[src/rtl/absorb_ctrl_576.sv]
`default_nettype none
// ============================================================================
//  Module   : absorb_ctrl_576
//  Purpose  : Absorb-side controller for the 576-bit-rate (72-byte) Keccak
//             path. Packs nine 64-bit message words into one block, applies
//             domain-byte / final-bit padding to the last block, inserts an
//             extra padding-only block when the message fills a block
//             exactly, and hands blocks to the permutation via full/ack.
//  Options  : define ABSORB576_BYTECNT_EN to add the msg_bytes[15:0] output
//             (saturating count of message bytes absorbed so far).
//  Revision : 1.0  initial release
// ============================================================================
module absorb_ctrl_576 #(
    parameter logic [7:0] PAD_BYTE = 8'h06,
    parameter int         WORDS    = 9
) (
    input  logic                  clk,
    input  logic                  reset,
    input  logic [63:0]           in,
    input  logic                  in_valid,
    output logic                  in_ready,
    input  logic                  is_last,
    input  logic [3:0]            byte_num,
    output logic [64*WORDS-1:0]   out,
    output logic                  out_valid,
    output logic                  out_last,
    input  logic                  f_ack
`ifdef ABSORB576_BYTECNT_EN
    ,
    output logic [15:0]           msg_bytes
`endif
);

    localparam int c_W     = 64 * WORDS;
    localparam int c_BYTES = 8 * WORDS;

    // Padding-only block: domain byte first, final bit in the last byte.
    localparam logic [c_W-1:0] c_PAD_BLK = {PAD_BYTE, {(c_W-16){1'b0}}, 8'h80};

    typedef enum logic [1:0] {
        S_FILL = 2'd0,
        S_FULL = 2'd1,
        S_PAD  = 2'd2
    } state_t;

    state_t         r_state;
    logic [3:0]     r_k;
    logic           r_pend;
    logic [c_W-1:0] r_out;
    logic           r_out_valid;
    logic           r_out_last;
    logic           r_in_ready;

    logic           w_acc;
    logic [3:0]     w_m;
    logic [6:0]     w_p;
    logic           w_last_slot;
    logic [c_W-1:0] w_fill_blk;

    assign w_acc       = in_valid & r_in_ready;
    // Byte counts above 8 are treated as a full word.
    assign w_m         = (byte_num > 4'd8) ? 4'd8 : byte_num;
    // Position of the first byte after the message within the block.
    assign w_p         = {r_k, 3'b000} + {3'b000, w_m};
    assign w_last_slot = (r_k == 4'(WORDS - 1));

    // Next block contents when a word is accepted: write slot k, and for the
    // last word also clear the tail and drop in the pad byte and final bit.
    always_comb begin
        w_fill_blk = r_out;
        for (int j = 0; j < c_BYTES; j++) begin
            if ((j / 8) == int'(r_k)) begin
                if (!is_last || (j % 8) < int'(w_m)) begin
                    w_fill_blk[c_W-1-8*j -: 8] = in[63-8*(j%8) -: 8];
                end else begin
                    w_fill_blk[c_W-1-8*j -: 8] = 8'h00;
                end
            end else if (((j / 8) > int'(r_k)) && is_last) begin
                w_fill_blk[c_W-1-8*j -: 8] = 8'h00;
            end
            if (is_last && (j == int'(w_p))) begin
                w_fill_blk[c_W-1-8*j -: 8] = PAD_BYTE;
            end
        end
        // The final bit is OR-ed so a pad byte landing on byte 71 merges.
        if (is_last && (w_p < 7'(c_BYTES))) begin
            w_fill_blk[7:0] = w_fill_blk[7:0] | 8'h80;
        end
    end

    // Control FSM: FILL collects words, FULL presents a block until acked,
    // PAD builds the extra padding-only block for exactly-full messages.
    always_ff @(posedge clk or posedge reset) begin
        if (reset) begin
            r_state     <= S_FILL;
            r_k         <= 4'd0;
            r_pend      <= 1'b0;
            r_out       <= '0;
            r_out_valid <= 1'b0;
            r_out_last  <= 1'b0;
            r_in_ready  <= 1'b1;
        end else begin
            case (r_state)
                S_FILL: begin
                    if (w_acc) begin
                        r_out <= w_fill_blk;
                        r_k   <= r_k + 4'd1;
                        if (is_last) begin
                            r_state     <= S_FULL;
                            r_out_valid <= 1'b1;
                            r_in_ready  <= 1'b0;
                            if (w_p == 7'(c_BYTES)) begin
                                // No room for padding: a pad-only block follows.
                                r_out_last <= 1'b0;
                                r_pend     <= 1'b1;
                            end else begin
                                r_out_last <= 1'b1;
                                r_pend     <= 1'b0;
                            end
                        end else if (w_last_slot) begin
                            r_state     <= S_FULL;
                            r_out_valid <= 1'b1;
                            r_in_ready  <= 1'b0;
                            r_out_last  <= 1'b0;
                            r_pend      <= 1'b0;
                        end
                    end
                end
                S_FULL: begin
                    if (f_ack) begin
                        r_out_valid <= 1'b0;
                        if (r_pend) begin
                            r_state <= S_PAD;
                        end else begin
                            r_state    <= S_FILL;
                            r_k        <= 4'd0;
                            r_in_ready <= 1'b1;
                            r_out_last <= 1'b0;
                        end
                    end
                end
                S_PAD: begin
                    r_out       <= c_PAD_BLK;
                    r_state     <= S_FULL;
                    r_out_valid <= 1'b1;
                    r_out_last  <= 1'b1;
                    r_pend      <= 1'b0;
                end
                default: begin
                    r_state     <= S_FILL;
                    r_k         <= 4'd0;
                    r_pend      <= 1'b0;
                    r_out_valid <= 1'b0;
                    r_out_last  <= 1'b0;
                    r_in_ready  <= 1'b1;
                end
            endcase
        end
    end

    assign out       = r_out;
    assign out_valid = r_out_valid;
    assign out_last  = r_out_last;
    assign in_ready  = r_in_ready;

`ifdef ABSORB576_BYTECNT_EN
    logic [15:0] r_msg_bytes;
    logic [15:0] w_add;
    logic [16:0] w_sum;

    assign w_add = is_last ? {12'd0, w_m} : 16'd8;
    assign w_sum = {1'b0, r_msg_bytes} + {1'b0, w_add};

    // Saturating message byte counter, cleared once the final block is taken.
    always_ff @(posedge clk or posedge reset) begin
        if (reset) begin
            r_msg_bytes <= 16'd0;
        end else if ((r_state == S_FULL) && f_ack && r_out_last) begin
            r_msg_bytes <= 16'd0;
        end else if (w_acc) begin
            r_msg_bytes <= w_sum[16] ? 16'hFFFF : w_sum[15:0];
        end
    end

    assign msg_bytes = r_msg_bytes;
`endif

endmodule
`default_nettype wire

[config.mk]
export PLATFORM = asap7
export DESIGN_NAME = absorb_ctrl_576
export DESIGN_NICKNAME = d
export VERILOG_FILES = /design/src/rtl/absorb_ctrl_576.sv
export SDC_FILE = /design/constraint.sdc
export NUM_CORES = 1
export LEC_CHECK = 0
export ABC_CLOCK_PERIOD_IN_PS = 4270
export BUFFER_PORTS_ARGS = -buffer_cell BUFx2_ASAP7_75t_R
export CAP_MARGIN = 20
export CORE_UTILIZATION = 30
export CORNER = TC
export CTS_CLUSTER_SIZE = 40
export DETAILED_ROUTE_END_ITERATION = 6
export SLEW_MARGIN = 40
export SYNTH_ARGS = -nofsm -noshare
export SYNTH_HDL_FRONTEND = slang
export SYNTH_SLANG_ARGS = --single-unit
[constraint.sdc]
# times in ps, capacitances in fF
create_clock -name clk -period 4270 [get_ports clk]
set_input_delay 1281 -clock clk [delete_from_list [all_inputs] [get_ports clk]]
set_output_delay 1281 -clock clk [all_outputs]
set_load 2 [all_outputs]
Yosys cells after proc, flatten, opt, wreduce, memory -nomap -nowiden

Cells that the tools add are included.

Output and inout port bits: 579
Input port bits: 73
Logic and storage cells: 629
Flip-flop bits (word level): 586

Mux-type cells: 196
$add $sub $neg: 2
Bitwise operators: 3
Eq/ne operators: 159
Order comparisons: 18
Reductions and logical operators: 172

Operators by type and width:

| cell                                                         | count |
|---|---|
| 2-to-1 mux 8 bit                                             | 162 |
| one-hot mux 576 bit (2 select lines)                         | 1 |
| 2-to-1 mux 576 bit                                           | 1 |
| == test 7 bit, first input constant                          | 40 |
| inequality test 4 bit, second input constant                 | 63 |
| AND reduction 3 bit                                          | 74 |
| == test 6 x 7 -> 1 bit, first input constant                 | 16 |
| logical AND 1 bit                                            | 81 |
| == test 5 x 7 -> 1 bit, first input constant                 | 8 |
| == test 4 x 7 -> 1 bit, first input constant                 | 4 |
| inequality test 3 bit, second input constant                 | 9 |
| == test 4 bit, first input constant                          | 5 |
| 2-to-1 mux 1 bit                                             | 17 |
| greater-than comparator 3 x 4 -> 1 bit, first input constant | 4 |
| less-than comparator 3 x 4 -> 1 bit, first input constant    | 4 |
| 2-to-1 mux 4 bit                                             | 4 |
| == test 3 x 7 -> 1 bit, first input constant                 | 2 |
| one-hot mux 4 bit (3 select lines)                           | 1 |
| 2-to-1 mux 2 bit                                             | 5 |
| one-hot mux 1 bit (3 select lines)                           | 3 |
| == test 3 x 4 -> 1 bit, first input constant                 | 2 |
| greater-than comparator 2 x 4 -> 1 bit, first input constant | 2 |
| logical OR 1 bit                                             | 8 |
| less-than comparator 1 x 4 -> 1 bit, first input constant    | 2 |
| 27 further kinds                                             | 32 |

Depth between registers and ports, before layout

Gate-level depths: netlist of the first run.

Depth in word-level cells: 10
Gate-level depth with buffers: 9
Depth with buffers taken out: 5

Worst setup path before layout of the first run

Ideal clock, no wire load.

Path type: input to register
Start: in is_last
End: reg r_out[546], in the netlist out[546]
Required time: 4244.1 ps
Arrival time: 1480.0 ps
Slack: 2764.1 ps
Buffers on the path: 1
Setup time: 25.9 ps
Stages: 6
Path through: BUFx4f -> INVx2 -> OR5x1 -> AND2x2 -> OR5x1 -> NAND2x2

Word-level cells in the longest chain between the ends: 7
Elaborated cells on any way between the ends: 10

Ends and longest elaborated chain:

| element                              | line | RTL |
|---|---|---|
| from (decl)                          | 22   | `input logic is_last,` |
| logical NOT 1 bit                    | 73   | `if (!is_last \|\| (j % 8) < int'(w_m)) begin` |
| logical OR 1 bit                     | 73   |  |
| 2-to-1 mux 8 bit                     | 73   |  |
| 2-to-1 mux 8 bit                     | 72   | `if ((j / 8) == int'(r_k)) begin` |
| 2-to-1 mux 8 bit                     | 81   | `if (is_last && (j == int'(w_p))) begin` |
| 2-to-1 mux 576 bit                   | 105  | `if (w_acc) begin` |
| one-hot mux 576 bit (2 select lines) | 103  | `case (r_state)` |
| to (signal assigned)                 | 106  | `r_out <= w_fill_blk;` |
| to (signal assigned)                 | 143  | `r_out <= c_PAD_BLK;` |
| to (decl)                            | 49   | `logic [c_W-1:0] r_out;` |

Parallel ways exist; a longest one is shown, timed or not. The select of a mux whose other input is x is not followed.
A chain may end at the register's enable or synchronous reset.

==> results.md, run 1 <==
- Status: finished, final reports clean
- NetSw: 0.2484 mW
- Setup Fix Bufs, Post-CTS: 0
- Residual DRC: 0
- Avg Inst Size Synth: 0.1579 um^2
- CP Launch Point: reset
- Clock network power share: 19.5%
- PnR Total Power: 0.6492 mW
- Clock skew: 9.158 ps
- Pwr dens: 1369 nW/um^2
- RSZ-0062 raised after global routing: false
- Combinational power share: 43.8%
- Vias: 31.68k
- R2r setup slk: 3710 ps
- Vias per Instance: 8.115
- Yosys warnings: 1
- Worst Hold Class: register to register
- Worst Setup End Kind: asynchronous set/reset pin
- Post-synth ARST share: 100.0%
- Hold-fix buffers, CTS: 0
- Hold_sp: out[248]
- I/O pins: 652
- Vias in the first global route: 26.09k
- Max-slew violation count: 0
- Largest net degree at the start of global routing: 101
- Post-route setup slack: 2594 ps
- WP data required: 4380 ps
- MaxCap Viol Count: 0
- Placed inst area: 454.5 um^2
- Initial DRC Count: 1109
- Gpl congestion: 0.5981
- Clk root buf: BUFx8
- Share of the synthesized area in the top cell type: 58.15%
- Final WL: 14.01 mm
- Endpoints failing setup: 0
- FF+latch count, synth: 585
- Input/output buffers: 651
- Area grow syn2layout: 24.35%
- Worst IR drop on VDD: 0.3578 mV
- WS Path Type: input pin to asynchronous set/reset pin
- Post-Route Setup TNS: 0 ps
- Ant diodes: 0
- P_int: 0.4005 mW
- Fin. Hold Viols: 0
- Hold Slack: 56.47 ps
- Clock transition at path regs: 16 ps
- Antenna viol nets, final: 0
- Leak: 329.6 nW
- Seq/Total Area, Yosys: 58.15%
- CTS tree: built
- GRT Total Usage: 11.34%
- CP max-delay cell: BUFx10
- Layout Utilization: 37.67%
- Max incr delay on CP: 53 ps
- Full die area: 1418 um^2
- Die height: 37.65 um
- Top cell by count, worst path: BUFx24
- Finished Layout Cells: 3904
- Tmin final: 1676 ps
- Clk sinks: 585
- Share of cells above drive strength 1: 28.52%
- Row cnt: 131
- GRT Residual Overflow: 0
- TritonCTS Buffers: 36
- Period utilization: 39.25%
- Clk Latency, worst-skew pair: 97 ps
- Yosys cell types: 41
- Worst setup SP type: input pin
- Global-route wire length before repair: 19.10 mm
- Switching share of power: 38.27%
- PostCTS Resize Cnt: 0
- WL per Instance: 3.589 um
- Chip width: 37.65 um
- CP Max Fanout: 76
- Synth area leaders: DFFASRHQNx1 58%, AO32x1 11%, INVx1 6.7%
- H-tree depth: 2
- Worst R2R Start: r_state[1]
- Core area: 1259 um^2
- WP data arrival: 1786 ps
- Final Net Count: 3628
- Fmax: 596.6 MHz
- Critical path, cell by cell: BUFx2, INVx4, BUFx10, BUFx24, BUFx6f, BUFx24, BUFx24, BUFx3, BUFx16f, BUFx16f
- Tightest Pin Transition: 186.3 ps
- Largest area contributor in the netlist: DFFASRHQNx1
- Mapped Area: 381.3 um^2
- Final Instance Area: 474.2 um^2
- Place WS: 2601 ps
- Placed Cells incl. Taps: 3829
- Ys flop type: DFFASRHQNx1
- Seq pwr share: 36.7%
- FILL cells: 6067
- Initial core utilization: 30.30%
- Hpwl dp: 10.08 mm
- Rel. slew slack: 41.78%
- Synthesized instance count: 2415
- Max Buffers Root-to-Sink: 3
- First-pass DRT Iterations: 6
## kinds of logic after synthesis
family                 synth area share [%]
AOI/OAI and AO/OA                     23.72
other                               0.01147
buffers and inverters                 11.06
and+or+nand+nor                       7.054
DFF                                   58.15
## cells in the mapped netlist (6+ instances only)
cell type / instances
INVx1: 588
DFFASRHQNx1: 585
AO32x1: 351
BUFx2: 150
OA21x2: 109
AO221x1: 93
NAND2x1: 71
OAI22x1: 69
AO21x1: 66
AND2x2: 64
AND3x1: 42
BUFx3: 36
AND4x1: 34
AOI22x1: 16
AO222x2: 14
OA211x2: 12
NOR2x1: 11
OR3x1: 10
OR2x2: 9
BUFx4f: 8
NAND3x1: 8
OAI21x1: 8
OR4x1: 8
BUFx6f: 7
NAND2x2: 7
AOI21x1: 6
OR5x1: 6
## worst max-delay path: cells and delay by family
kind | cells | cell delay [ps]
buf+inv | 10 | 358
## final timing paths
check | end | cells after the start
setup / recovery | out[464] | 10
hold / removal | out[248] | 1
setup reg to reg | out[56] | 6
hold reg to reg | out[248] | 1
max in group clk | out_valid | 2
min in group asynchronous | out[284] | 2
## metal layers
layer	track usage, %	up-vias	routed length (um)	part of all wire (%)
M1	-	10133	-	-
M2	25.46	17892	4664	33
M3	21.22	3082	6303	45
M4	5.985	561	2303	16
M5	3.478	14	732	5.2
M6	0	0	7	0.050
M7	0	-	0	0
## sequential cells by signal, summed over array words and instances (netlist names)
name / cells
out_valid: 1
r_k: 4
out: 576
in_ready: 1
out_last: 1
r_pend: 1
r_state: 1
## final cells by class
class	instances	area (um^2)	share of cell area, %
sequential	585	221.8	46.77
timing repair buffer	719	59.43	12.53
clock buffer	53	13.65	2.878
inverter	595	26.20	5.525
tap	328	9.564	2.017
tie	585	25.59	5.396
clock inverter	6	0.5832	0.1230
multi-input combinational	1033	117.4	24.76
## placed cells by master (no fill, tap or decap), types with 16 or more instances in the layout
| master | netlist | final |
|---|---|---|
| AND2x2 | 64 | 64 |
| AO32x1 | 351 | 351 |
| AND4x1 | 34 | 34 |
| NAND2x1 | 71 | 71 |
| BUFx2 | 150 | 655 |
| OA21x2 | 109 | 109 |
| DFFASRHQNx1 | 585 | 585 |
| AO21x1 | 66 | 66 |
| BUFx16f | 0 | 39 |
| TIEHIx1 | 1 | 585 |
| AND3x1 | 42 | 42 |
| AO221x1 | 93 | 87 |
| INVx1 | 588 | 587 |
| AOI22x1 | 16 | 16 |
| BUFx3 | 36 | 28 |
| OAI22x1 | 69 | 69 |
## power by group through the flow
| stage | clock network, mW | registers [mW] | logic, mW |
|---|---|---|---|
| 6_report | 0.127 | 0.238 | 0.284 |
| 5_1_grt | 0.132 | 0.241 | 0.297 |
| 4_1_cts | 0.128 | 0.238 | 0.283 |
| 3_5_place_dp | 0 | 0.241 | 0.282 |
| 3_3_place_gp | 0 | 0.242 | 0.277 |
| 2_1_floorplan | 0 | 0.240 | 0.183 |
Note: power is estimated with default switching activity, not from simulation.
==> inputs of run 2 (changes only) <==
Settings changed: ABC_AREA set to 1, ABC_CLOCK_PERIOD_IN_PS 4270 to 1580.
Clock period 4270 ps to 1580 ps, I/O delays scaled along.
==> results.md, run 2 <==
- Gpl congestion: 0.5903
- Final Net Count: 3919
- Largest net degree at the start of global routing: 112
- Post-synth ARST share: 100.0%
- Fin. Hold Viols: 0
- Initial DRC Count: 732
- Complex-gate fraction of the synthesized area: 23.24%
- Vias per Instance: 7.726
- Post-Route Setup TNS: 0 ps
- Synthesized instance count: 2671
- TritonCTS Buffers: 35
- Critical path, cell by cell: BUFx2, INVx1, NAND2x1, NOR2x1, INVx1, BUFx3, AND3x1, AO32x1
- Count leader, synth: INVx1
- Avg Inst Size Synth: 0.1505 um^2
- MaxCap Viol Count: 0
- Mapped Area: 402.0 um^2
- Endpoints failing setup: 0
- Ant diodes: 0
- Largest register FFs: 576
- P_int: 1.081 mW
- Core area: 1333 um^2
- Yosys cell types: 36
- Worst R2R Start: out_valid
- NetSw: 0.8106 mW
- Simple-gate portion of the synthesized area: 10.51%
- Worst Setup End Kind: register
- GRT Total Usage: 11.73%
- Global-route wire length before repair: 20.27 mm
- Pwr dens: 3789 nW/um^2
- Status: finished, final reports clean
- WL per Instance: 3.608 um
- Vias: 32.51k
- RSZ-0062 raised after global routing: false
- I/O pins: 652
- Leak: 359.1 nW
- Largest area contributor in the netlist: DFFASRHQNx1
- XOR/XNOR Fraction of Synth Area: 0.07979%
- Yosys warnings: 1
- Hold-fix buffers, CTS: 0
- Share of cells above drive strength 1: 26.59%
- Residual DRC: 0
- Clock skew: 9.180 ps
- Seq pwr share: 32.8%
- Worst IR drop on VDD: 1.087 mV
- Synth area leaders: DFFASRHQNx1 55%, INVx1 7.4%, AO32x1 4.1%
- H-tree depth: 2
- Commonest non-fill, non-tap cell in the layout: INVx1
- Antenna viol nets, final: 0
- Chip width: 38.61 um
- Share of the synthesized area in the top cell type: 55.17%
- Die height: 38.61 um
- Clk Latency, worst-skew pair: 98 ps
- WS Path Type: input pin to register
- Adder-Cell Fraction of Synth Area: 0%
- Clk root buf: BUFx8
- Input/output buffers: 651
- Post-synth top cells: 683 x INVx1, 585 x DFFASRHQNx1, 153 x NAND2x1, 140 x AO32x1, 109 x OAI21x1
- Hold_sp: out[347]
- Clock transition at path regs: 17 ps
- Period utilization: 54.96%
- Rel. slew slack: 29.12%
- Ys flop type: DFFASRHQNx1
- Hpwl dp: 11.33 mm
- Setup Fix Bufs, Post-CTS: 0
- Combinational power share: 49.1%
- WP data required: 1655 ps
- WP data arrival: 943 ps
- Fmax: 1152 MHz
- CP max-delay cell: NOR2x1
- Tightest Pin Transition: 226.8 ps
- Initial core utilization: 30.17%
- CP Launch Point: byte_num[3]
- Worst Hold Class: register to register
- First-pass DRT Iterations: 4
- Switching share of power: 42.84%
- Max incr delay on CP: 96 ps
- GRT Residual Overflow: 0
- Clk sinks: 585
- CTS tree: built
- Tmin final: 868.4 ps
- Most frequent cells in the layout: 681 x INVx1, 653 x BUFx2, 585 x DFFASRHQNx1, 585 x TIEHIx1, 153 x NAND2x1
- Largest family of logic cells by synthesized area: compound AO/OA/AOI/OAI gates
- Worst r2r path cells: 8
- PnR Total Power: 1.892 mW
- Area grow syn2layout: 24.24%
- Worst setup SP type: input pin
- Vias in the first global route: 26.64k
- Clock network power share: 18.1%
- PostCTS Resize Cnt: 0
- FF+latch count, synth: 585
- Worst Hold Depth: 1
- Row cnt: 135
- CP Max Fanout: 30
- Max-slew violation count: 0
- Max Buffers Root-to-Sink: 3
- Final WL: 15.18 mm
- Top cell by count, worst path: INVx1
- Seq/Total Area, Yosys: 55.17%
- Full die area: 1490 um^2
-- run 2: changes by cell type in the layout (fill, tap and decap cells not counted), moves of 19 or more --
cell,previous run,this run
AO22x2,1,58
OR3x1,10,61
AO221x1,87,0
INVx1,587,681
OA21x2,109,69
AOI21x1,6,53
AO22x1,0,101
AND3x1,42,23
NAND2x1,71,153
AOI22x1,16,82
AO32x1,351,140
OAI21x1,8,109
AND4x1,34,1
NOR2x1,11,104
-- run 2: worst max-delay path: cells and delay by family --
kind,cells,cell delay [ps]
AOI/OAI and AO/OA,1,25
buffers and inverters,4,196
and+or+nand+nor,3,222
-- run 2: layer usage --
layer | routed length, um | part of all wire [%] | track usage (%)
M2 | 5477 | 36 | 27.44
M3 | 7128 | 47 | 23.30
M4 | 2012 | 13 | 4.449
M5 | 559 | 3.7 | 2.459
M6 | 5 | 0.033 | 0
M7 | 1 | 0.0066 | 0
-- run 2: cell type report --
cell class | count | area [um^2]
tie | 585 | 25.59
timing repair buffer | 717 | 60.32
clock inverter | 13 | 1.925
multi-input combinational | 1223 | 136.0
inverter | 699 | 31.13
tap | 338 | 9.856
clock buffer | 48 | 12.83
fill | 6564 | 833.1
sequential | 585 | 221.8
-- run 2: cell families after synthesis --
logic type,after synthesis
AND/OR/NAND/NOR,458
flip-flops,585
AO/OA/AOI/OAI,763
other,1
XOR/XNOR,2
buffers and inverters,862
-- run 2: path summary, 6_finish.rpt --
kind	slack, ps	end
max	712	out[292]
min	56	out[347]
max reg2reg	941	out[23]
min reg2reg	56	out[347]
max in group asynchronous	812	out[45]
min in group asynchronous	395	out[444]
-- run 2: metrics by stage --
step	cells	utilization [%]	hold slack, ps	area, um^2	worst slack, ps
final	4208	37.48	56.20	499.4	711.6
after global routing	4208	37.48	57.46	499.4	707.1
after CTS	4182	36.98	56.51	492.8	733.3
after detailed placement	4121	35.87	56.58	478.0	625.5
after global placement	4110	35.61	56.61	474.5	626.6
after floorplan	3255	-	54.17	427.6	361.2
-- run 2: power by group through the flow --
stage	clock (mW)	sequential, mW	combinational, mW
after floorplan	0	0.615	0.617
after global placement	0	0.628	0.885
after detailed placement	0	0.629	0.907
after CTS	0.344	0.621	0.909
after global routing	0.357	0.627	0.971
final	0.342	0.621	0.930
